This design was run with modified .lib files in place of the original ASAP7 PDK's. Gate delays, capacitances and power were changed (see the excerpt below), so these are not the results of the original ASAP7. The PDK's .lef, .gds and wire RC files are unchanged.

### config.mk
export PLATFORM = asap7
export DESIGN_NAME = uart_word_tx
export DESIGN_NICKNAME = d
export VERILOG_FILES = /design/src/rtl/uart_pkg.sv /design/src/rtl/uart_baud_tick.sv /design/src/rtl/uart_word_tx.sv
export SDC_FILE = /design/constraint.sdc
export NUM_CORES = 1
export LEC_CHECK = 0
export BC_NLDM_LIB_FILES = /design/modified/asap7sc7p5t_AO_RVT_FF_nldm_211120.lib /design/modified/asap7sc7p5t_INVBUF_RVT_FF_nldm_220122.lib /design/modified/asap7sc7p5t_OA_RVT_FF_nldm_211120.lib /design/modified/asap7sc7p5t_SIMPLE_RVT_FF_nldm_211120.lib /design/modified/asap7sc7p5t_SEQ_RVT_FF_nldm_220123.lib
export BUFFER_PORTS_ARGS = -buffer_cell BUFx2_ASAP7_75t_R
export CELL_PAD_IN_SITES_DETAIL_PLACEMENT = 1
export CELL_PAD_IN_SITES_GLOBAL_PLACEMENT = 1
export CORE_ASPECT_RATIO = 2
export CORE_MARGIN = 1
export CORE_UTILIZATION = 49
export CORNER = BC
export CTS_CLUSTER_DIAMETER = 15
export DETAILED_ROUTE_END_ITERATION = 8
export PLACE_DENSITY_LB_ADDON = 0.12
export SLEW_MARGIN = 30
export SYNTH_ARGS = -nofsm -noshare
export SYNTH_HDL_FRONTEND = slang
export SYNTH_SLANG_ARGS = --single-unit
### constraint.sdc
# times in ps, capacitances in fF
create_clock -name clk -period 785 [get_ports clk]
set_clock_uncertainty 5 [all_clocks]
set_input_delay 0 -clock clk [delete_from_list [all_inputs] [get_ports clk]]
set_output_delay 0 -clock clk [all_outputs]
set_load 0.5 [all_outputs]
### src/rtl/uart_pkg.sv
// Shared types and helpers for the word-to-UART transmit path.
// Latency: n/a (compile-time definitions only).
// Backpressure: n/a.
// Contents: parity mode constants, transmitter FSM state type,
//           baud divisor helper, per-byte parity helper.
package uart_pkg;

  localparam int unsigned PARITY_NONE = 0;
  localparam int unsigned PARITY_EVEN = 1;
  localparam int unsigned PARITY_ODD  = 2;

  typedef enum logic [2:0] {
    ST_IDLE,
    ST_START,
    ST_DATA,
    ST_PARITY,
    ST_STOP,
    ST_NEXT
  } tx_state_e;

  // Clocks per UART bit for a given system clock and baud rate.
  function automatic int unsigned clk_goal(input int unsigned f, input int unsigned bps);
    return f / bps;
  endfunction

  // Parity bit for one data byte: even = XOR of bits, odd = inverse.
  function automatic logic parity_bit(input logic [7:0] b, input int unsigned mode);
    return (^b) ^ (mode == PARITY_ODD);
  endfunction

endpackage

### src/rtl/uart_baud_tick.sv
// Bit-period timer: counts CLK_GOAL clocks per UART bit while running.
// Latency: bit_end asserts on the last clock of each bit period (combinational from the count).
// Backpressure: none; clr restarts the period so bit timing aligns to a new start bit.
// Ports: clk, rst (sync, active-high), clr (restart), run (count enable; held at 0 when low),
//        bit_end (last clock of a bit), bit_pre_end (second-to-last clock of a bit).
module uart_baud_tick #(
  parameter int unsigned CLK_GOAL = 10
) (
  input  logic clk,
  input  logic rst,
  input  logic clr,
  input  logic run,
  output logic bit_end,
  output logic bit_pre_end
);

  localparam int unsigned CW = (CLK_GOAL > 1) ? $clog2(CLK_GOAL) : 1;
  localparam logic [CW-1:0] CNT_LAST = CW'(CLK_GOAL - 1);
  localparam logic [CW-1:0] CNT_PRE  = CW'(CLK_GOAL - 2);

  logic [CW-1:0] cnt_q, cnt_d;

  // Counter sits at zero whenever the transmitter is idle, so every frame
  // starts from a clean phase with no drift carried over between words.
  always_comb begin
    cnt_d = cnt_q;
    if (clr || !run) begin
      cnt_d = '0;
    end else if (cnt_q == CNT_LAST) begin
      cnt_d = '0;
    end else begin
      cnt_d = cnt_q + CW'(1);
    end
  end

  always_ff @(posedge clk) begin
    if (rst) begin
      cnt_q <= '0;
    end else begin
      cnt_q <= cnt_d;
    end
  end

  assign bit_end     = run && (cnt_q == CNT_LAST);
  assign bit_pre_end = run && (cnt_q == CNT_PRE);

endmodule

### src/rtl/uart_word_tx.sv
// Word-to-UART serializer: sends a DATA_W-bit word as DATA_W/8 back-to-back UART byte frames.
// Latency: start bit drives uart_txd the cycle after acceptance; done pulses the cycle after the last stop bit.
// Backpressure: in_ready is low for the whole word; in_valid while not ready is ignored (no queueing).
// Ports: clk, rst (sync, active-high), in_data/in_valid/in_ready (word handshake),
//        busy (word in flight), done (1-cycle completion pulse), uart_txd (serial out, idle high).
module uart_word_tx
  import uart_pkg::*;
#(
  parameter int unsigned CLK_F     = 50_000_000,
  parameter int unsigned UART_BPS  = 115200,
  parameter int unsigned DATA_W    = 64,
  parameter int unsigned LSB_FIRST = 1,
  parameter int unsigned PARITY    = 0,
  parameter int unsigned STOP_BITS = 1
) (
  input  logic              clk,
  input  logic              rst,
  input  logic [DATA_W-1:0] in_data,
  input  logic              in_valid,
  output logic              in_ready,
  output logic              busy,
  output logic              done,
  output logic              uart_txd
);

  localparam int unsigned CLK_GOAL = clk_goal(CLK_F, UART_BPS);
  localparam int unsigned NBYTES   = DATA_W / 8;
  localparam int unsigned BCW      = $clog2(NBYTES + 1);

  localparam logic [BCW-1:0] BYTE_LAST = BCW'(NBYTES - 1);
  localparam logic           STOP_LAST = 1'(STOP_BITS - 1);

  // Elaboration-time parameter checks.
  if ((DATA_W % 8) != 0 || DATA_W < 8 || DATA_W > 256) begin : g_bad_data_w
    $error("uart_word_tx: DATA_W must be a multiple of 8 in 8..256");
  end
  if (STOP_BITS != 1 && STOP_BITS != 2) begin : g_bad_stop
    $error("uart_word_tx: STOP_BITS must be 1 or 2");
  end
  if (PARITY > PARITY_ODD) begin : g_bad_parity
    $error("uart_word_tx: PARITY must be 0, 1 or 2");
  end
  if (CLK_GOAL < 4) begin : g_bad_goal
    $error("uart_word_tx: CLK_F/UART_BPS must be at least 4");
  end

  tx_state_e         state_q, state_d;
  logic [DATA_W-1:0] sh_q, sh_d;
  logic [2:0]        bit_idx_q, bit_idx_d;
  logic              stop_idx_q, stop_idx_d;
  logic [BCW-1:0]    byte_cnt_q, byte_cnt_d;
  logic              txd_q, txd_d;
  logic              ready_q, ready_d;
  logic              busy_q, busy_d;
  logic              done_q, done_d;

  logic              accept;
  logic              bit_end;
  logic              bit_pre_end;
  logic [7:0]        cur_byte;

  assign accept = in_valid && ready_q;

  // The byte on the wire always sits at the leading end of the shift register;
  // the register shifts by one byte toward that end as each frame finishes.
  assign cur_byte = (LSB_FIRST != 0) ? sh_q[7:0] : sh_q[DATA_W-1 -: 8];

  uart_baud_tick #(
    .CLK_GOAL (CLK_GOAL)
  ) u_baud_tick (
    .clk         (clk),
    .rst         (rst),
    .clr         (accept),
    .run         (state_q != ST_IDLE),
    .bit_end     (bit_end),
    .bit_pre_end (bit_pre_end)
  );

  // Next-state and registered-output logic. uart_txd is computed for the
  // state being entered so the pin changes exactly on the bit boundary.
  always_comb begin
    state_d    = state_q;
    sh_d       = sh_q;
    bit_idx_d  = bit_idx_q;
    stop_idx_d = stop_idx_q;
    byte_cnt_d = byte_cnt_q;
    txd_d      = txd_q;
    done_d     = 1'b0;

    case (state_q)
      ST_IDLE: begin
        txd_d = 1'b1;
        if (accept) begin
          sh_d       = in_data;
          byte_cnt_d = '0;
          bit_idx_d  = '0;
          stop_idx_d = 1'b0;
          state_d    = ST_START;
          txd_d      = 1'b0;
        end
      end

      ST_START: begin
        if (bit_end) begin
          state_d   = ST_DATA;
          bit_idx_d = '0;
          txd_d     = cur_byte[0];
        end
      end

      ST_DATA: begin
        if (bit_end) begin
          if (bit_idx_q == 3'd7) begin
            if (PARITY != PARITY_NONE) begin
              state_d = ST_PARITY;
              txd_d   = parity_bit(cur_byte, PARITY);
            end else begin
              state_d    = ST_STOP;
              stop_idx_d = 1'b0;
              txd_d      = 1'b1;
            end
          end else begin
            bit_idx_d = bit_idx_q + 3'd1;
            txd_d     = cur_byte[bit_idx_q + 3'd1];
          end
        end
      end

      ST_PARITY: begin
        if (bit_end) begin
          state_d    = ST_STOP;
          stop_idx_d = 1'b0;
          txd_d      = 1'b1;
        end
      end

      // The final clock of the last stop bit is spent in NEXT, where the
      // byte-remaining decision is made; this keeps the gap to the next
      // start bit at zero cycles.
      ST_STOP: begin
        txd_d = 1'b1;
        if ((stop_idx_q == STOP_LAST) && bit_pre_end) begin
          state_d = ST_NEXT;
        end else if (bit_end) begin
          stop_idx_d = 1'b1;
        end
      end

      ST_NEXT: begin
        txd_d = 1'b1;
        if (bit_end) begin
          if (byte_cnt_q == BYTE_LAST) begin
            state_d = ST_IDLE;
            done_d  = 1'b1;
          end else begin
            byte_cnt_d = byte_cnt_q + BCW'(1);
            sh_d       = (LSB_FIRST != 0) ? (sh_q >> 8) : (sh_q << 8);
            state_d    = ST_START;
            txd_d      = 1'b0;
          end
        end
      end

      default: begin
        state_d = ST_IDLE;
        txd_d   = 1'b1;
      end
    endcase

    ready_d = (state_d == ST_IDLE);
    busy_d  = !ready_d;
  end

  always_ff @(posedge clk) begin
    if (rst) begin
      state_q    <= ST_IDLE;
      sh_q       <= '0;
      bit_idx_q  <= '0;
      stop_idx_q <= 1'b0;
      byte_cnt_q <= '0;
      txd_q      <= 1'b1;
      ready_q    <= 1'b1;
      busy_q     <= 1'b0;
      done_q     <= 1'b0;
    end else begin
      state_q    <= state_d;
      sh_q       <= sh_d;
      bit_idx_q  <= bit_idx_d;
      stop_idx_q <= stop_idx_d;
      byte_cnt_q <= byte_cnt_d;
      txd_q      <= txd_d;
      ready_q    <= ready_d;
      busy_q     <= busy_d;
      done_q     <= done_d;
    end
  end

  assign in_ready = ready_q;
  assign busy     = busy_q;
  assign done     = done_q;
  assign uart_txd = txd_q;

endmodule

### asap7_excerpts/config.mk
# Excerpt of asap7/config.mk
# The design's config.mk overrides what is set with ?=.
export DONT_USE_CELLS          = *x1p*_ASAP7* *xp*_ASAP7*
export DONT_USE_CELLS          += SDF* ICG*
export MIN_ROUTING_LAYER       ?= M2
export MIN_CLK_ROUTING_LAYER   ?= M4
export MAX_ROUTING_LAYER       ?= M7
### asap7_excerpts/tech.lef
# Excerpt of asap7/lef/asap7_tech_1x_201209.lef
LAYER M2
  TYPE ROUTING ;
  DIRECTION HORIZONTAL ;
  WIDTH 0.018 ;
  PITCH 0.045 0.036 ;
END M2
LAYER M3
  TYPE ROUTING ;
  DIRECTION VERTICAL ;
  PITCH 0.036 ;
  WIDTH 0.018 ;
END M3
LAYER M4
  TYPE ROUTING ;
  DIRECTION HORIZONTAL ;
  PITCH 0.048 ;
  WIDTH 0.024 ;
END M4
LAYER M5
  TYPE ROUTING ;
  DIRECTION VERTICAL ;
  PITCH 0.048 ;
  WIDTH 0.024 ;
END M5
LAYER M6
  TYPE ROUTING ;
  DIRECTION HORIZONTAL ;
  PITCH 0.064 ;
  WIDTH 0.032 ;
END M6
LAYER M7
  TYPE ROUTING ;
  DIRECTION VERTICAL ;
  PITCH 0.064 ;
  WIDTH 0.032 ;
  TYPE ROUTING ;
  DIRECTION VERTICAL ;
END M7
# Excerpt of asap7/lef/asap7sc7p5t_28_R_1x_220121a.lef
SITE asap7sc7p5t
  CLASS CORE ;
  SIZE 0.054 BY 0.270 ;
END asap7sc7p5t
### asap7_excerpts/setRC.tcl
# Excerpt of asap7/setRC.tcl
# kohm/um and fF/um, for estimates until the routed wires are extracted.
set_layer_rc -layer M2 -resistance 4.62311E-02 -capacitance 1.84542E-01
set_layer_rc -layer M3 -resistance 3.63251E-02 -capacitance 1.53955E-01
set_layer_rc -layer M4 -resistance 2.03083E-02 -capacitance 1.89434E-01
set_layer_rc -layer M5 -resistance 1.93005E-02 -capacitance 1.71593E-01
set_layer_rc -layer M6 -resistance 1.18619E-02 -capacitance 1.76146E-01
set_layer_rc -layer M7 -resistance 1.25311E-02 -capacitance 1.47030E-01
set_wire_rc -signal -resistance 3.23151E-02 -capacitance 1.73323E-01
set_wire_rc -clock -resistance 5.13971E-02 -capacitance 1.44549E-01
### asap7_excerpts/modified/cells.lib
/* modified .lib (not the original values) */
/* An excerpt, not the whole library; the values are the modified ones that the flow read. Cells:
   for some kinds of gate, the type with the most total area after synthesis of run 1. Some cells of
   the worst setup path after synthesis of run 1 are included. Delay tables are given for some arcs
   of that path, cut to the rows and columns near its slews and loads. Where several tables fit an
   arc's edges, the slowest sets its delay; tables that set no delay on this path are left out.
   Further tables are examples, with their first few index points only. All files have the units and
   conditions of the first. Everything else is left out. */
/* /design/modified/asap7sc7p5t_AO_RVT_FF_nldm_211120.lib (modified) */
library (asap7sc7p5t_AO_RVT_FF_nldm_211120) {
  delay_model : table_lookup;
  capacitive_load_unit (1,ff);
  leakage_power_unit : "1pW";
  time_unit : "1ps";
  voltage_unit : "1V";
  nom_voltage : 0.77;
  lu_table_template (delay_template_7x7_x1) {
    variable_1 : input_net_transition;
    variable_2 : total_output_net_capacitance;
  }
  cell (AO21x1_ASAP7_75t_R) {
    area : 0.08748;
    leakage_power () {
      value : 44.2882;
    }
    pin (Y) {
      direction : output;
      function : "(A1 * A2) + (B)";
      max_capacitance : 46.08;
    }
    pin (A1) {
      direction : input;
      capacitance : 0.713009;
    }
    pin (A2) {
      direction : input;
      capacitance : 0.729299;
    }
    pin (B) {
      direction : input;
      capacitance : 0.729632;
    }
  }
  cell (AO32x1_ASAP7_75t_R) {
    area : 0.11664;
    pin (Y) {
      direction : output;
      function : "(A1 * A2 * A3) + (B1 * B2)";
      max_capacitance : 46.08;
      timing () {
        related_pin : "B1";
        timing_sense : positive_unate;
        timing_type : combinational;
        when : "(A1 * A2 * !A3 * B2)";
        cell_rise (delay_template_7x7_x1) {
          index_1 ("20, 40");
          index_2 ("0.72, 1.44");
          values ( \
            "27.499, 31.1268", \
            "32.8646, 36.5781" \
          );
        }
      }
    }
    pin (A1) {
      direction : input;
      capacitance : 0.639323;
    }
    pin (A2) {
      direction : input;
      capacitance : 0.540198;
    }
    pin (A3) {
      direction : input;
      capacitance : 0.595065;
    }
    pin (B1) {
      direction : input;
      capacitance : 0.558795;
    }
    pin (B2) {
      direction : input;
      capacitance : 0.509552;
    }
  }
}
/* /design/modified/asap7sc7p5t_INVBUF_RVT_FF_nldm_220122.lib (modified) */
library (asap7sc7p5t_INVBUF_RVT_FF_nldm_211120) {
  lu_table_template (delay_template_7x7_x1) {
    variable_1 : input_net_transition;
    variable_2 : total_output_net_capacitance;
  }
  cell (BUFx2_ASAP7_75t_R) {
    area : 0.0729;
    leakage_power () {
      value : 46.9684;
    }
    pin (Y) {
      direction : output;
      function : "A";
      max_capacitance : 92.16;
      timing () {
        related_pin : "A";
        timing_sense : positive_unate;
        timing_type : combinational;
        cell_rise (delay_template_7x7_x1) {
          index_1 ("20, 40");
          index_2 ("5.76, 11.52");
          values ( \
            "25.6078, 34.0635", \
            "29.7469, 38.2832" \
          );
        }
      }
    }
    pin (A) {
      direction : input;
      capacitance : 0.69245;
    }
  }
  cell (INVx1_ASAP7_75t_R) {
    area : 0.04374;
    leakage_power () {
      value : 18.5912;
    }
    pin (Y) {
      direction : output;
      function : "!A";
      max_capacitance : 46.08;
      timing () {
        related_pin : "A";
        timing_sense : negative_unate;
        timing_type : combinational;
        cell_rise (delay_template_7x7_x1) {
          index_1 ("5, 10, 20");
          index_2 ("0.72, 1.44, 2.88");
          values ( \
            "4.32437, 5.96865, 9.18842", \
            "5.55498, 7.36882, 10.5741", \
            "7.29653, 9.70586, 13.5024" \
          );
        }
      }
    }
    pin (A) {
      direction : input;
      capacitance : 0.923017;
    }
  }
}
/* /design/modified/asap7sc7p5t_OA_RVT_FF_nldm_211120.lib (modified) */
library (asap7sc7p5t_OA_RVT_FF_nldm_211120) {
  lu_table_template (delay_template_7x7_x1) {
    variable_1 : input_net_transition;
    variable_2 : total_output_net_capacitance;
  }
  power_lut_template (power_template_7x7_x1) {
    variable_1 : input_transition_time;
    variable_2 : total_output_net_capacitance;
  }
  cell (OA211x2_ASAP7_75t_R) {
    area : 0.11664;
    leakage_power () {
      value : 51.6389;
    }
    pin (Y) {
      direction : output;
      function : "(A1 * B * C) + (A2 * B * C)";
      max_capacitance : 92.16;
      internal_power () {
        related_pin : "C";
        when : "(!A1 * A2 * B)";
        rise_power (power_template_7x7_x1) {
          index_1 ("5, 10");
          index_2 ("1.44, 2.88, 5.76");
          values ( \
            "0.212846, 0.218411, 0.226975", \
            "0.210873, 0.216249, 0.224887" \
          );
        }
      }
    }
    pin (A1) {
      direction : input;
      capacitance : 0.546578;
    }
    pin (A2) {
      direction : input;
      capacitance : 0.576123;
    }
    pin (B) {
      direction : input;
      capacitance : 0.441387;
    }
    pin (C) {
      direction : input;
      capacitance : 0.451734;
    }
  }
  cell (OAI21x1_ASAP7_75t_R) {
    area : 0.11664;
    pin (Y) {
      direction : output;
      function : "(!A1 * !A2) + (!B)";
      max_capacitance : 46.08;
      timing () {
        related_pin : "A2";
        timing_sense : negative_unate;
        timing_type : combinational;
        cell_rise (delay_template_7x7_x1) {
          index_1 ("10, 20");
          index_2 ("2.88, 5.76, 11.52");
          values ( \
            "20.6086, 31.1082, 52.0188", \
            "24.0366, 34.5878, 55.4987" \
          );
        }
      }
    }
    pin (A1) {
      direction : input;
      capacitance : 1.2516;
    }
    pin (A2) {
      direction : input;
      capacitance : 1.08971;
    }
    pin (B) {
      direction : input;
      capacitance : 1.39268;
    }
  }
}
/* /design/modified/asap7sc7p5t_SIMPLE_RVT_FF_nldm_211120.lib (modified) */
library (asap7sc7p5t_SIMPLE_RVT_FF_nldm_250407) {
  lu_table_template (delay_template_7x7) {
    variable_1 : input_net_transition;
    variable_2 : total_output_net_capacitance;
  }
  power_lut_template (power_template_7x7) {
    variable_1 : input_transition_time;
    variable_2 : total_output_net_capacitance;
  }
  cell (AND2x2_ASAP7_75t_R) {
    area : 0.08748;
    cell_leakage_power : 70.3699;
    leakage_power () {
      value : 70.3699;
    }
    pin (Y) {
      direction : output;
      function : "(A * B)";
      max_capacitance : 92.16;
    }
    pin (A) {
      direction : input;
      capacitance : 0.808704;
    }
    pin (B) {
      direction : input;
      capacitance : 0.825126;
    }
  }
  cell (AND4x1_ASAP7_75t_R) {
    area : 0.10206;
    pin (Y) {
      direction : output;
      function : "(A * B * C * D)";
      max_capacitance : 46.08;
      timing () {
        related_pin : "B";
        timing_sense : positive_unate;
        timing_type : combinational;
        cell_fall (delay_template_7x7) {
          index_1 ("20, 40, 80");
          index_2 ("2.88, 5.76, 11.52");
          values ( \
            "19.6604, 26.0145, 38.5659", \
            "23.2433, 29.6613, 42.2462", \
            "28.0565, 34.485, 47.1118" \
          );
        }
      }
    }
    pin (A) {
      direction : input;
      capacitance : 0.940354;
    }
    pin (B) {
      direction : input;
      capacitance : 0.877818;
    }
    pin (C) {
      direction : input;
      capacitance : 0.875319;
    }
    pin (D) {
      direction : input;
      capacitance : 0.90098;
    }
  }
  cell (NAND2x1_ASAP7_75t_R) {
    area : 0.08748;
    cell_leakage_power : 57.688;
    leakage_power () {
      value : 57.688;
    }
    pin (Y) {
      direction : output;
      function : "(!A) + (!B)";
      max_capacitance : 46.08;
      timing () {
        related_pin : "A";
        timing_sense : negative_unate;
        timing_type : combinational;
        cell_rise (delay_template_7x7) {
          index_1 ("5, 10, 20");
          index_2 ("0.72, 1.44, 2.88");
          values ( \
            "7.91004, 9.95234, 13.9223", \
            "9.58186, 11.6364, 15.6333", \
            "12.5402, 14.9847, 19.1393" \
          );
        }
      }
      internal_power () {
        related_pin : "B";
        rise_power (power_template_7x7) {
          index_1 ("5, 10");
          index_2 ("0.72, 1.44");
          values ( \
            "0.264172, 0.288825", \
            "0.24094, 0.26233" \
          );
        }
      }
    }
    pin (A) {
      direction : input;
      capacitance : 1.38109;
    }
    pin (B) {
      direction : input;
      capacitance : 1.3831;
    }
  }
  cell (NOR2x1_ASAP7_75t_R) {
    area : 0.08748;
    cell_leakage_power : 33.4872;
    leakage_power () {
      value : 33.4872;
    }
    pin (Y) {
      direction : output;
      function : "(!A * !B)";
      max_capacitance : 46.08;
      timing () {
        related_pin : "A";
        timing_sense : negative_unate;
        timing_type : combinational;
        cell_rise (delay_template_7x7) {
          index_1 ("5, 10, 20");
          index_2 ("0.72, 1.44, 2.88");
          values ( \
            "5.76612, 7.3715, 10.5114", \
            "6.80184, 8.45846, 11.6141", \
            "8.13618, 10.1113, 13.6177" \
          );
        }
      }
    }
    pin (A) {
      direction : input;
      capacitance : 1.22017;
    }
    pin (B) {
      direction : input;
      capacitance : 1.23669;
    }
  }
  cell (OR2x2_ASAP7_75t_R) {
    area : 0.08748;
    pin (Y) {
      direction : output;
      function : "(A) + (B)";
      max_capacitance : 92.16;
      timing () {
        related_pin : "B";
        timing_sense : positive_unate;
        timing_type : combinational;
        cell_fall (delay_template_7x7) {
          index_1 ("5, 10, 20");
          index_2 ("2.88, 5.76");
          values ( \
            "28.3819, 34.6166", \
            "30.6543, 36.8857", \
            "35.2379, 41.4835" \
          );
        }
      }
    }
    pin (A) {
      direction : input;
      capacitance : 0.643013;
    }
    pin (B) {
      direction : input;
      capacitance : 0.640687;
    }
  }
  cell (OR3x1_ASAP7_75t_R) {
    area : 0.08748;
    cell_leakage_power : 43.684;
    leakage_power () {
      value : 43.684;
    }
    pin (Y) {
      direction : output;
      function : "(A) + (B) + (C)";
      max_capacitance : 46.08;
      timing () {
        related_pin : "A";
        timing_sense : positive_unate;
        timing_type : combinational;
        cell_fall (delay_template_7x7) {
          index_1 ("40, 80, 160");
          index_2 ("0.72, 1.44");
          values ( \
            "40.3305, 44.3422", \
            "50.397, 54.4899", \
            "65.6707, 70.0766" \
          );
        }
      }
    }
    pin (A) {
      direction : input;
      capacitance : 0.732138;
    }
    pin (B) {
      direction : input;
      capacitance : 0.686769;
    }
    pin (C) {
      direction : input;
      capacitance : 0.72382;
    }
  }
  cell (XOR2x2_ASAP7_75t_R) {
    area : 0.16038;
    cell_leakage_power : 72.5512;
    leakage_power () {
      value : 72.5512;
    }
    pin (Y) {
      direction : output;
      function : "(A * !B) + (!A * B)";
      max_capacitance : 92.16;
      timing () {
        related_pin : "A";
        timing_sense : non_unate;
        timing_type : combinational;
        cell_rise (delay_template_7x7) {
          index_1 ("5, 10, 20");
          index_2 ("1.44, 2.88, 5.76");
          values ( \
            "26.2874, 29.2294, 34.2376", \
            "27.9572, 30.9039, 35.9111", \
            "30.8613, 33.8104, 38.8208" \
          );
        }
      }
    }
    pin (A) {
      direction : input;
      capacitance : 0.965951;
    }
    pin (B) {
      direction : input;
      capacitance : 1.04929;
    }
  }
}
/* /design/modified/asap7sc7p5t_SEQ_RVT_FF_nldm_220123.lib (modified) */
library (asap7sc7p5t_SEQ_RVT_FF_nldm_220123) {
  lu_table_template (delay_template_7x7) {
    variable_1 : input_net_transition;
    variable_2 : total_output_net_capacitance;
  }
  power_lut_template (passive_power_template_7x1) {
    variable_1 : input_transition_time;
  }
  cell (DFFHQNx1_ASAP7_75t_R) {
    area : 0.2916;
    leakage_power () {
      value : 122.065;
    }
    pin (QN) {
      direction : output;
      function : "IQN";
      max_capacitance : 46.08;
      timing () {
        related_pin : "CLK";
        timing_sense : non_unate;
        timing_type : rising_edge;
        cell_fall (delay_template_7x7) {
          index_1 ("5, 10");
          index_2 ("1.44, 2.88, 5.76, 11.52");
          values ( \
            "48.3152, 56.1134, 68.0744, 88.0242", \
            "50.3781, 58.1783, 70.1379, 90.0678" \
          );
        }
      }
    }
    pin (CLK) {
      direction : input;
      capacitance : 0.720374;
      internal_power () {
        when : "(!D * !QN)";
        fall_power (passive_power_template_7x1) {
          index_1 ("5, 10, 20");
          values ( \
            "0.817531, 0.810932, 0.805058" \
          );
        }
      }
    }
    pin (D) {
      direction : input;
      capacitance : 0.857463;
    }
    ff (IQN,IQNN) {
      clocked_on : "CLK";
      next_state : "!D";
    }
  }
}
# results with the modified .lib
Word level (Yosys, flattened, before mapping):

Index checks and enable logic that the tools add are counted.

* register bits: 88
* bits in latches: 0
* bits in writable memories: 0
* ROM bits: 0
* input port bits: 67
* output and inout bits: 4
* word-level logic and storage cells: 93
* memories: 0

* add/subtract/negate cells: 3
* multipliers: 0
* div/mod/pow operators: 0
* magnitude comparators: 1
* eq/ne operators: 19
* shift operators: 0
* multiplexer cells: 38
* bitwise logic cells: 3
* reduce and logical (&&, ||, !) cells: 19

Operators by type and width (number)
* 2-to-1 mux 64 bit: 3
* case mux 64 bit (2 select lines): 1
* 2-to-1 mux 3 bit: 11
* equality test 9 bit (second input constant): 2
* != test 2 bit (second input constant): 9
* case mux 3 bit (6 select lines): 1
* 2-to-1 mux 1 bit: 14
* 2-to-1 mux 4 bit: 3
* adder 9 x 1 -> 9 bit (second input constant): 1
* equality test 3 bit (second input constant): 3
* case mux 3 bit (3 select lines): 1
* case mux 4 bit (2 select lines): 1
* AND reduction 7 bit: 1
* equality test 3 x 2 -> 1 bit (second input constant): 2
* logical NOT 3 bit: 2
* nonzero test 3 bit: 2
* OR reduction 3 bit: 2
* case mux 1 bit (5 select lines): 1
* AND reduction 5 bit: 1
* adder 4 x 1 -> 4 bit (second input constant): 1
* equality test 4 x 3 -> 1 bit (second input constant): 1
* logical AND 1 bit: 4
* less-than comparator 3 x 4 -> 1 bit (second input constant): 1
* case mux 1 bit (4 select lines): 1
* other kinds (11): 14

Depth between registers and ports, before layout:

Gate-level depths: netlist of run 1.

* word-level depth: 7
* mapped depth: 9
* gate-level depth less buffers: 6

Hierarchy:

A second synthesis of run 1 with hierarchy kept.

* cells, all modules: 468
* area total of the unflattened synthesis: 65.654 um^2

By module, submodules not included
* uart_word_tx: times used 1, cells an instance 420, area each 59.078 um^2, sequential area each 23.036 um^2
* uart_baud_tick: times used 1, cells an instance 48, area each 6.576 um^2, sequential area each 2.624 um^2

Worst setup path after synthesis of run 1:

No wires, ideal clock.

* path type: register to register
* from: register byte_cnt_q[0]
* to: register sh_q[62]
* library setup time: 20.4 ps
* data arrival time: 293.7 ps
* required time: 759.6 ps
* slack: 466.0 ps
* cell stages (with the launch flop): 9
* path buffers: 2
* clock period less this slack: 319.0 ps
* cells stage by stage: DFFHQNx1 > OR3x1 > OR2x2 > AND4x1 > OAI21x1 > BUFx2 > BUFx2 > AO32x1 > AND2x2

* longest elaborated chain between the ends: 3

RTL lines
* from (decl): line uart_word_tx.sv:51 `logic [BCW-1:0] byte_cnt_q, byte_cnt_d;`
* from (signal assigned): line uart_word_tx.sv:190 `byte_cnt_q <= byte_cnt_d;`
* equality test 4 x 3 -> 1 bit: line uart_word_tx.sv:152 `if (byte_cnt_q == BYTE_LAST) begin`
* != test 2 bit (no source line)
* AND reduction 4 bit (no source line)
* to (signal assigned): line uart_word_tx.sv:177 `sh_q <= '0;`
* to (signal assigned): line uart_word_tx.sv:187 `sh_q <= sh_d;`
* to (decl): line uart_word_tx.sv:48 `logic [DATA_W-1:0] sh_q, sh_d;`

No other way between the ends.
A chain may end at the register's enable or synchronous reset.

Worst setup path in the final report of run 1:

* from: register state_q[1]
* to: register sh_q[57]

* longest elaborated chain between the ends: 4
* elaborated cells between the ends (all ways): 10
* those cells by class: eq/ne (4); mux (1); reduce/logical (5)

RTL lines
* from (decl): line uart_word_tx.sv:47 `tx_state_e state_q, state_d;`
* from (signal assigned): line uart_word_tx.sv:186 `state_q <= state_d;`
* nonzero test 3 bit: line uart_word_tx.sv:74 `.run (state_q != ST_IDLE),`
* logical AND 1 bit: line uart_baud_tick.sv:44 `assign bit_end = run && (cnt_q == CNT_LAST);`
* != test 2 bit (no source line)
* AND reduction 4 bit (no source line)

Parallel ways exist; a longest one is shown, timed or not.

Cells and area after synthesis of run 1, for the excerpt's cell types:

Cells by type
* DFFHQNx1: number 88, area 25.661 um^2
* NAND2x1: number 115, area 10.060 um^2
* OA211x2: number 61, area 7.115 um^2
* OAI21x1: number 50, area 5.832 um^2
* BUFx2: number 39, area 2.843 um^2
* AND2x2: number 27, area 2.362 um^2
* AO21x1: number 20, area 1.750 um^2
* INVx1: number 34, area 1.487 um^2
* OR3x1: number 13, area 1.137 um^2
* AO32x1: number 8, area 0.933 um^2
* AND4x1: number 9, area 0.919 um^2
* NOR2x1: number 5, area 0.437 um^2
* OR2x2: number 5, area 0.437 um^2
* XOR2x2: number 2, area 0.321 um^2
* types not in the excerpt (13): number 47, area 5.118 um^2
* total: number 523, area 66.412 um^2

Slew, load and delay along the worst setup path after synthesis of run 1:

No wires, ideal clock.

* path type: register to register
* clock arrival at the launching flip-flop: 0.0 ps

Arcs
* DFFHQNx1: pins CLK->QN, transitions rise->fall, input slew 0.0 ps, load capacitance 4.06 fF, cell delay 59.0 ps, arrival at the output 59.0 ps
* OR3x1: pins A->Y, transitions fall->fall, input slew 40.9 ps, load capacitance 1.37 fF, cell delay 44.2 ps, arrival at the output 103.1 ps
* OR2x2: pins B->Y, transitions fall->fall, input slew 19.1 ps, load capacitance 3.79 fF, cell delay 36.8 ps, arrival at the output 139.9 ps
* AND4x1: pins B->Y, transitions fall->fall, input slew 21.1 ps, load capacitance 3.23 fF, cell delay 20.6 ps, arrival at the output 160.6 ps
* OAI21x1: pins A2->Y, transitions fall->rise, input slew 17.1 ps, load capacitance 3.46 fF, cell delay 25.2 ps, arrival at the output 185.7 ps
* BUFx2: pins A->Y, transitions rise->rise, input slew 39.9 ps, load capacitance 8.58 fF, cell delay 33.9 ps, arrival at the output 219.7 ps
* BUFx2: pins A->Y, transitions rise->rise, input slew 31.4 ps, load capacitance 6.72 fF, cell delay 29.4 ps, arrival at the output 249.0 ps
* AO32x1: pins B1->Y, transitions rise->rise, input slew 25.3 ps, load capacitance 0.82 fF, cell delay 29.5 ps, arrival at the output 278.5 ps
* AND2x2: pins B->Y, transitions rise->rise, input slew 14.3 ps, load capacitance 0.86 fF, cell delay 15.2 ps, arrival at the output 293.7 ps

* data arrival time: 293.7 ps
* required time: 759.6 ps
* slack: 466.0 ps

# results with the modified .lib
==> results of run 1 <==
layer usage:
layer	vias to the layer above	wire, microns	global-route usage (%)
M1	2172	-	-
M2	2905	526	20.0
M3	197	926	25.5
M4	55	78	2.22
M5	0	61	3.43
M6	0	0	0
M7	-	0	0
state kept, by name, indices dropped and copies added (netlist names):
signal,flops
bit_idx_q,3
busy,1
byte_cnt_q,4
done,1
in_ready,1
sh_q,64
state_q,3
stop_idx_q,1
u_baud_tick.cnt_q,9
uart_txd,1
layout make-up:
type                    count  area, sq um
clock buffers              14         1.90
fillers                  1077         47.4
repair buffers            216         15.9
flip-flops and latches     88         25.7
clock inverters             2        0.190
multi-input cells         359         36.1
well taps                 120         3.50
inverters                  34         1.49
cells by family (layout without fill, tap and decap cells):
group,count (synthesis),after routing
AND/OR/NAND/NOR,204,204
XOR/XNOR,3,3
AO/OA/AOI/OAI,152,152
flip-flops,88,88
buffers and inverters,76,266
path summary, 6_finish.rpt:
check / end / slack (ps) / cells after the start
max: sh_q[57] / 263 / 7
min reg2reg: byte_cnt_q[3] / 52 / 2
max reg2reg: sh_q[57] / 263 / 7
min: sh_q[3] / 2 / 5
power by group:
part	leakage (nW)	switching, mW	internal (mW)
combinational	20.6	0.0451	0.0507
clock	0.941	0.0776	0.0618
sequential	11.5	0.0144	0.211
what timing repair did:
item,4_1_cts,5_1_grt
hold buffers,140,2
endpoints found under the hold margin,78,2
gates resized for setup,0,0
metrics by stage:
step	cell area (sq um)	total power, mW	utilization (%)
after detailed placement	72.3	0.310	54.7
after global placement	72.3	0.309	54.7
after global routing	84.7	0.471	64.2
after CTS	84.6	0.460	64.0
after floorplan	66.4	0.295	-
final	84.7	0.461	64.2
cells in the final DEF, fill, tap and decap left out, types with 2 or more instances in the layout:
| cell type | netlist | layout |
|---|---|---|
| AO21x1 | 20 | 20 |
| OA21x2 | 4 | 4 |
| OR3x1 | 13 | 12 |
| XOR2x2 | 2 | 2 |
| AOI21x1 | 5 | 5 |
| NOR3x1 | 2 | 2 |
| DFFHQNx1 | 88 | 88 |
| INVx1 | 34 | 34 |
| AOI211x1 | 2 | 2 |
| AND4x1 | 9 | 9 |
| AO221x1 | 2 | 2 |
| BUFx16f | 0 | 2 |
| BUFx4 | 0 | 10 |
| OR2x2 | 5 | 5 |
| OAI21x1 | 50 | 50 |
| OA211x2 | 61 | 61 |
| NOR2x1 | 5 | 5 |
| AND2x2 | 27 | 27 |
| AND3x1 | 17 | 17 |
| OR4x1 | 8 | 8 |
| BUFx2 | 39 | 212 |
| AO32x1 | 8 | 8 |
| BUFx3 | 2 | 3 |
| BUFx4f | 0 | 2 |
| NAND2x1 | 115 | 115 |
critical path, delay by kind of cell, from the launching register on:
kind,cells,cell delay (ps)
flops,1,100
simple gates,2,132
buf+inv,3,112
compound gates,2,109
==> impl_metrics.env, run 1 <==
export IMPL_path_clk_slew_ps=27
export IMPL_fmaxAchievable_ghz=1.92
export IMPL_cp_end_kind="register"
export IMPL_grt_setup_unrepaired="false"
export IMPL_clock_sinks=88
export IMPL_layout_setup_ws_ps=263
export IMPL_htree_levels=3
export IMPL_synth_area_leaders="DFFHQNx1, NAND2x1, OA211x2"
export IMPL_track_usage_pct=10.7
export IMPL_area_delta_synth_final_pct=27.6
export IMPL_drv_cap=0
export IMPL_crit_chain="INVx1, OR3x4, OAI21x1, BUFx3, AO32x1, BUFx2, AND2x2"
export IMPL_cts_buffers=9
export IMPL_post_dp_hpwl_microns=985
export IMPL_synth_compound_area_share_pct=26.0
export IMPL_power_density_nw_per_um2=5440
export IMPL_crit_type="register to register"
export IMPL_dieArea_sq_um=189
export IMPL_wl_per_cell_microns=1.91
export IMPL_ys_seq_area_share_pct=38.6
export IMPL_synth_flop_cell="DFFHQNx1"
export IMPL_syn_area_per_cell_sq_um=0.127
export IMPL_hold_start="in_data[3]"
export IMPL_cts_tree="done"
export IMPL_synth_area_sq_um=66.4
export IMPL_placed_cells=675
export IMPL_place_ws_ps=283
export IMPL_ys_types=27
export IMPL_startpoint="state_q[1]"
export IMPL_synth_adder_area_share_pct=0
export IMPL_whs_ps=1.90
export IMPL_die_h_microns=18.5
export IMPL_clock_path_buffers=2
export IMPL_drt_total_wl_microns=1590
export IMPL_peakVddDrop_mv=1.73
export IMPL_slew_violations=0
export IMPL_r2r_start="state_q[1]"
export IMPL_crit_fanout=57
export IMPL_synth_fp_nets=590
export IMPL_synthXorXnorAreaFrac_pct=0.724
export IMPL_ant_nets=0
export IMPL_max_stage_delay_ps=118
export IMPL_rows=60
export IMPL_relSlewSlack_pct=27.1
export IMPL_ys_ff_latch=88
export IMPL_tns_ps=0
export IMPL_synth_comb_area_leader="simple AND/OR/NAND/NOR gates"
export IMPL_numPortBuffers=70
export IMPL_gp_congestion=0.532
export IMPL_critPathSlowestCell="OR3x4"
export IMPL_netlist_top_cells_count="NAND2x1, DFFHQNx1, OA211x2"
export IMPL_antennaDiodeCount=0
export IMPL_required_ps=827
export IMPL_setup_viol=0
export IMPL_async_reset_ff_share_pct=0
export IMPL_finalHoldViolations=0
export IMPL_grt_overflow=0
export IMPL_post_route_period_util_pct=66.5
export IMPL_hold_path_class="input port to register"
export IMPL_p_leak_nw=33.1
export IMPL_final_cells=833
export IMPL_viasPerCell=6.40
export IMPL_layout_drive_gt1_share_pct=46.8
export IMPL_io_pins=71
export IMPL_grt_pass1_vias=5483
export IMPL_tightestPinTransition_ps=233
export IMPL_post_route_drc_count=0
export IMPL_status="finished, final reports clean"
export IMPL_grt_pass1_wl_microns=2590
export IMPL_vias=5329
export IMPL_yosys_area_top_type="DFFHQNx1"
export IMPL_cts_root_buf="BUFx4"
export IMPL_start_util_pct=50.3
export IMPL_syn_inst=523
export IMPL_clock_latency_ps=57
export IMPL_die_width_microns=10.2
export IMPL_synth_most_common_cell="NAND2x1"
export IMPL_postCtsSetupBuffers=0
export IMPL_yosys_warnings=1
export IMPL_synth_simple_gate_area_share_pct=27.6
export IMPL_worstPathArrival_ps=564
export IMPL_nets=775
export IMPL_core_area_sq_um=132
export IMPL_min_period_ps=522
export IMPL_grt_max_degree=75
export IMPL_netlist_area_leader_share_pct=38.6
export IMPL_drt_iter0_markers=128
export IMPL_cp_start_kind="register"
export IMPL_first_pass_iters=3
(Power assumes the default switching activity.)
==> run 2, diff against run 1 <==
--- a/config.mk
+++ b/config.mk
@@ -5,13 +5,14 @@
 export SDC_FILE = /design/constraint.sdc
 export NUM_CORES = 1
 export LEC_CHECK = 0
+export ABC_AREA = 1
 export BC_NLDM_LIB_FILES = /design/modified/asap7sc7p5t_AO_RVT_FF_nldm_211120.lib /design/modified/asap7sc7p5t_INVBUF_RVT_FF_nldm_220122.lib /design/modified/asap7sc7p5t_OA_RVT_FF_nldm_211120.lib /design/modified/asap7sc7p5t_SIMPLE_RVT_FF_nldm_211120.lib /design/modified/asap7sc7p5t_SEQ_RVT_FF_nldm_220123.lib
 export BUFFER_PORTS_ARGS = -buffer_cell BUFx2_ASAP7_75t_R
 export CELL_PAD_IN_SITES_DETAIL_PLACEMENT = 1
 export CELL_PAD_IN_SITES_GLOBAL_PLACEMENT = 1
 export CORE_ASPECT_RATIO = 2
 export CORE_MARGIN = 1
-export CORE_UTILIZATION = 49
+export CORE_UTILIZATION = 46
 export CORNER = BC
 export CTS_CLUSTER_DIAMETER = 15
 export DETAILED_ROUTE_END_ITERATION = 8
==> constraint.sdc (replaced) <==
# times in ps, capacitances in fF
create_clock -name clk -period 501 [get_ports clk]
set_clock_uncertainty 5 [all_clocks]
set_input_delay 0 -clock clk [delete_from_list [all_inputs] [get_ports clk]]
set_output_delay 0 -clock clk [all_outputs]
set_load 0.5 [all_outputs]
# results with the modified .lib
==> run 2 against run 1 <==
Worst hold slack improved by 0.68 ps. Wire length rose by 31%. Clock-buffer cell count rose by 1. Synthesized area rose by 15%. Utilization fell by 2.0 points. Synthesized cell count rose by 23%. Via count rose by 20%. Critical path type unchanged. Largest cell class unchanged. Highest routed layer unchanged.
==> impl_metrics.env, run 2 <==
export IMPL_rows=67
export IMPL_synth_area_sq_um=76.7
export IMPL_grt_max_degree=61
export IMPL_track_usage_pct=10.3
export IMPL_required_ps=542
export IMPL_final_common_cell="BUFx2"
export IMPL_core_area_sq_um=164
export IMPL_grt_setup_unrepaired="false"
export IMPL_gp_congestion=0.542
export IMPL_drt_total_wl_microns=2080
export IMPL_viasPerCell=5.99
export IMPL_p_sw_mw=0.394
export IMPL_status="finished, final reports clean"
export IMPL_final_util_pct=62.1
export IMPL_grt_overflow=0
export IMPL_final_cell_mix="BUFx2, NAND2x1, NOR2x1"
export IMPL_worstPathArrival_ps=460
export IMPL_ys_ff_latch=88
export IMPL_cts_root_buf="BUFx4"
export IMPL_switching_share_pct=38.7
export IMPL_post_dp_hpwl_microns=1150
export IMPL_fmaxAchievable_ghz=2.38
export IMPL_largest_reg_flops=64
export IMPL_ys_types=26
export IMPL_nets=998
export IMPL_io_pins=71
export IMPL_regMostFlops="sh_q"
export IMPL_crit_type="register to register"
export IMPL_cp_start_kind="register"
export IMPL_wl_per_cell_microns=1.95
export IMPL_setup_viol=0
export IMPL_synth_area_leaders="DFFHQNx1, NAND2x1, NOR2x1"
export IMPL_netlist_top_cells_count="NAND2x1, NOR2x1, DFFHQNx1"
export IMPL_numPortBuffers=70
export IMPL_grt_pass1_wl_microns=2950
export IMPL_vias=6409
export IMPL_ant_nets=0
export IMPL_post_route_period_util_pct=83.7
export IMPL_crit_fanout=41
export IMPL_yosys_warnings=1
export IMPL_clock_latency_ps=59
export IMPL_dieArea_sq_um=225
export IMPL_finalHoldViolations=0
export IMPL_post_route_drc_count=0
export IMPL_die_width_microns=11.1
export IMPL_area_delta_synth_final_pct=33.0
export IMPL_drv_cap=0
export IMPL_synth_most_common_cell="NAND2x1"
export IMPL_peakVddDrop_mv=2.45
export IMPL_syn_inst=643
export IMPL_hold_start="in_data[9]"
export IMPL_hold_path_class="input port to register"
export IMPL_netlist_area_leader_share_pct=33.5
export IMPL_htree_levels=3
export IMPL_postCtsSetupBuffers=0
export IMPL_relSlewSlack_pct=39.5
export IMPL_syn_area_per_cell_sq_um=0.119
export IMPL_ys_seq_area_share_pct=33.5
export IMPL_place_area_sq_um=82.7
export IMPL_combPwrFrac_pct=37.9
export IMPL_die_h_microns=20.3
export IMPL_clock_sinks=88
export IMPL_start_util_pct=46.7
export IMPL_first_pass_iters=4
export IMPL_clock_path_buffers=2
export IMPL_p_leak_nw=41.6
export IMPL_place_ws_ps=111
export IMPL_yosys_area_top_type="DFFHQNx1"
export IMPL_r2r_start="state_q[2]"
export IMPL_synth_fp_nets=710
export IMPL_min_period_ps=419
export IMPL_cp_end_kind="register"
export IMPL_tns_ps=0
export IMPL_grt_pass1_vias=6210
export IMPL_synth_flop_cell="DFFHQNx1"
export IMPL_power_density_nw_per_um2=10000
export IMPL_tightestPinTransition_ps=194
export IMPL_slew_violations=0
export IMPL_layout_drive_gt1_share_pct=37.6
export IMPL_async_reset_ff_share_pct=0
export IMPL_p_int_mw=0.625
export IMPL_p_clk_share_pct=20.1
export IMPL_finish_instance_area_sq_um=102
export IMPL_cts_tree="done"
export IMPL_power_frac_seq_pct=42.0
export IMPL_reg_top3="sh_q: 64 flops, u_baud_tick.cnt_q: 9 flops, byte_cnt_q: 4 flops"
export IMPL_layout_setup_ws_ps=81.7
export IMPL_startpoint="state_q[2]"
export IMPL_antennaDiodeCount=0
export IMPL_drt_iter0_markers=68
export IMPL_cts_buffers=9
export IMPL_path_clk_slew_ps=26
[run 2: path summary, 6_finish.rpt]
check,end,slack [ps],cells after the start
worst min register to register,byte_cnt_q[3],49,1
worst max register to register,sh_q[15],82,10
worst min-delay path,sh_q[9],3,7
worst max-delay path,sh_q[15],82,10
[run 2: what timing repair did]
| action | CTS | global route |
|---|---|---|
| hold endpoints to repair | 86 | 50 |
| resized for setup | 0 | 0 |
| hold buffers | 167 | 71 |
[run 2: layout make-up]
class | instances | area, sq um
well taps | 134 | 3.91
flip-flops and latches | 88 | 25.7
multi-input cells | 461 | 44.3
inverters | 57 | 2.61
clock buffers | 15 | 1.81
fillers | 1389 | 62.2
clock inverters | 1 | 0.0583
repair buffers | 314 | 23.6
[run 2: kinds of logic (layout without fill, tap and decap cells)]
family / Yosys count / after routing / synth area share (%)
flops: 88 / 88 / 33.5
simple gates: 378 / 378 / 45.1
xor+xnor: 3 / 3 / 0.627
buf+inv: 94 / 387 / 8.71
compound gates: 80 / 80 / 12.1
[run 2: layer usage]
metal	routed length, microns	global-route usage, %
M2	684	18.9
M3	1240	24.6
M4	97	2.52
M5	64	2.95
M6	0	0
M7	0	0
[run 2: critical path: stages, from the launching register on]
cell	delay, ps
DFFHQNx1	79
INVx1	48
AND3x2	40
INVx3	28
BUFx3	62
NOR2x1	22
AOI21x1	14
BUFx2	24
NAND2x1	9
BUFx2	20
AND3x1	18
[run 2: power groups by stage]
| stage | clock (mW) | combinational (mW) | sequential, mW |
|---|---|---|---|
| after detailed placement | 0 | 0.320 | 0.437 |
| after global routing | 0.212 | 0.399 | 0.430 |
| final | 0.205 | 0.387 | 0.428 |
| after CTS | 0.206 | 0.364 | 0.426 |
| after floorplan | 0 | 0.306 | 0.428 |
| after global placement | 0 | 0.314 | 0.437 |
[run 2: per-stage QoR]
stage,total power [mW],hold slack [ps],cells
3_5_place_dp,0.757,20.1,816
4_1_cts,0.995,-38.0,999
6_report,1.02,2.59,1070
5_1_grt,1.04,1.07,1070
2_1_floorplan,0.734,-9.96,643
3_3_place_gp,0.751,19.8,814
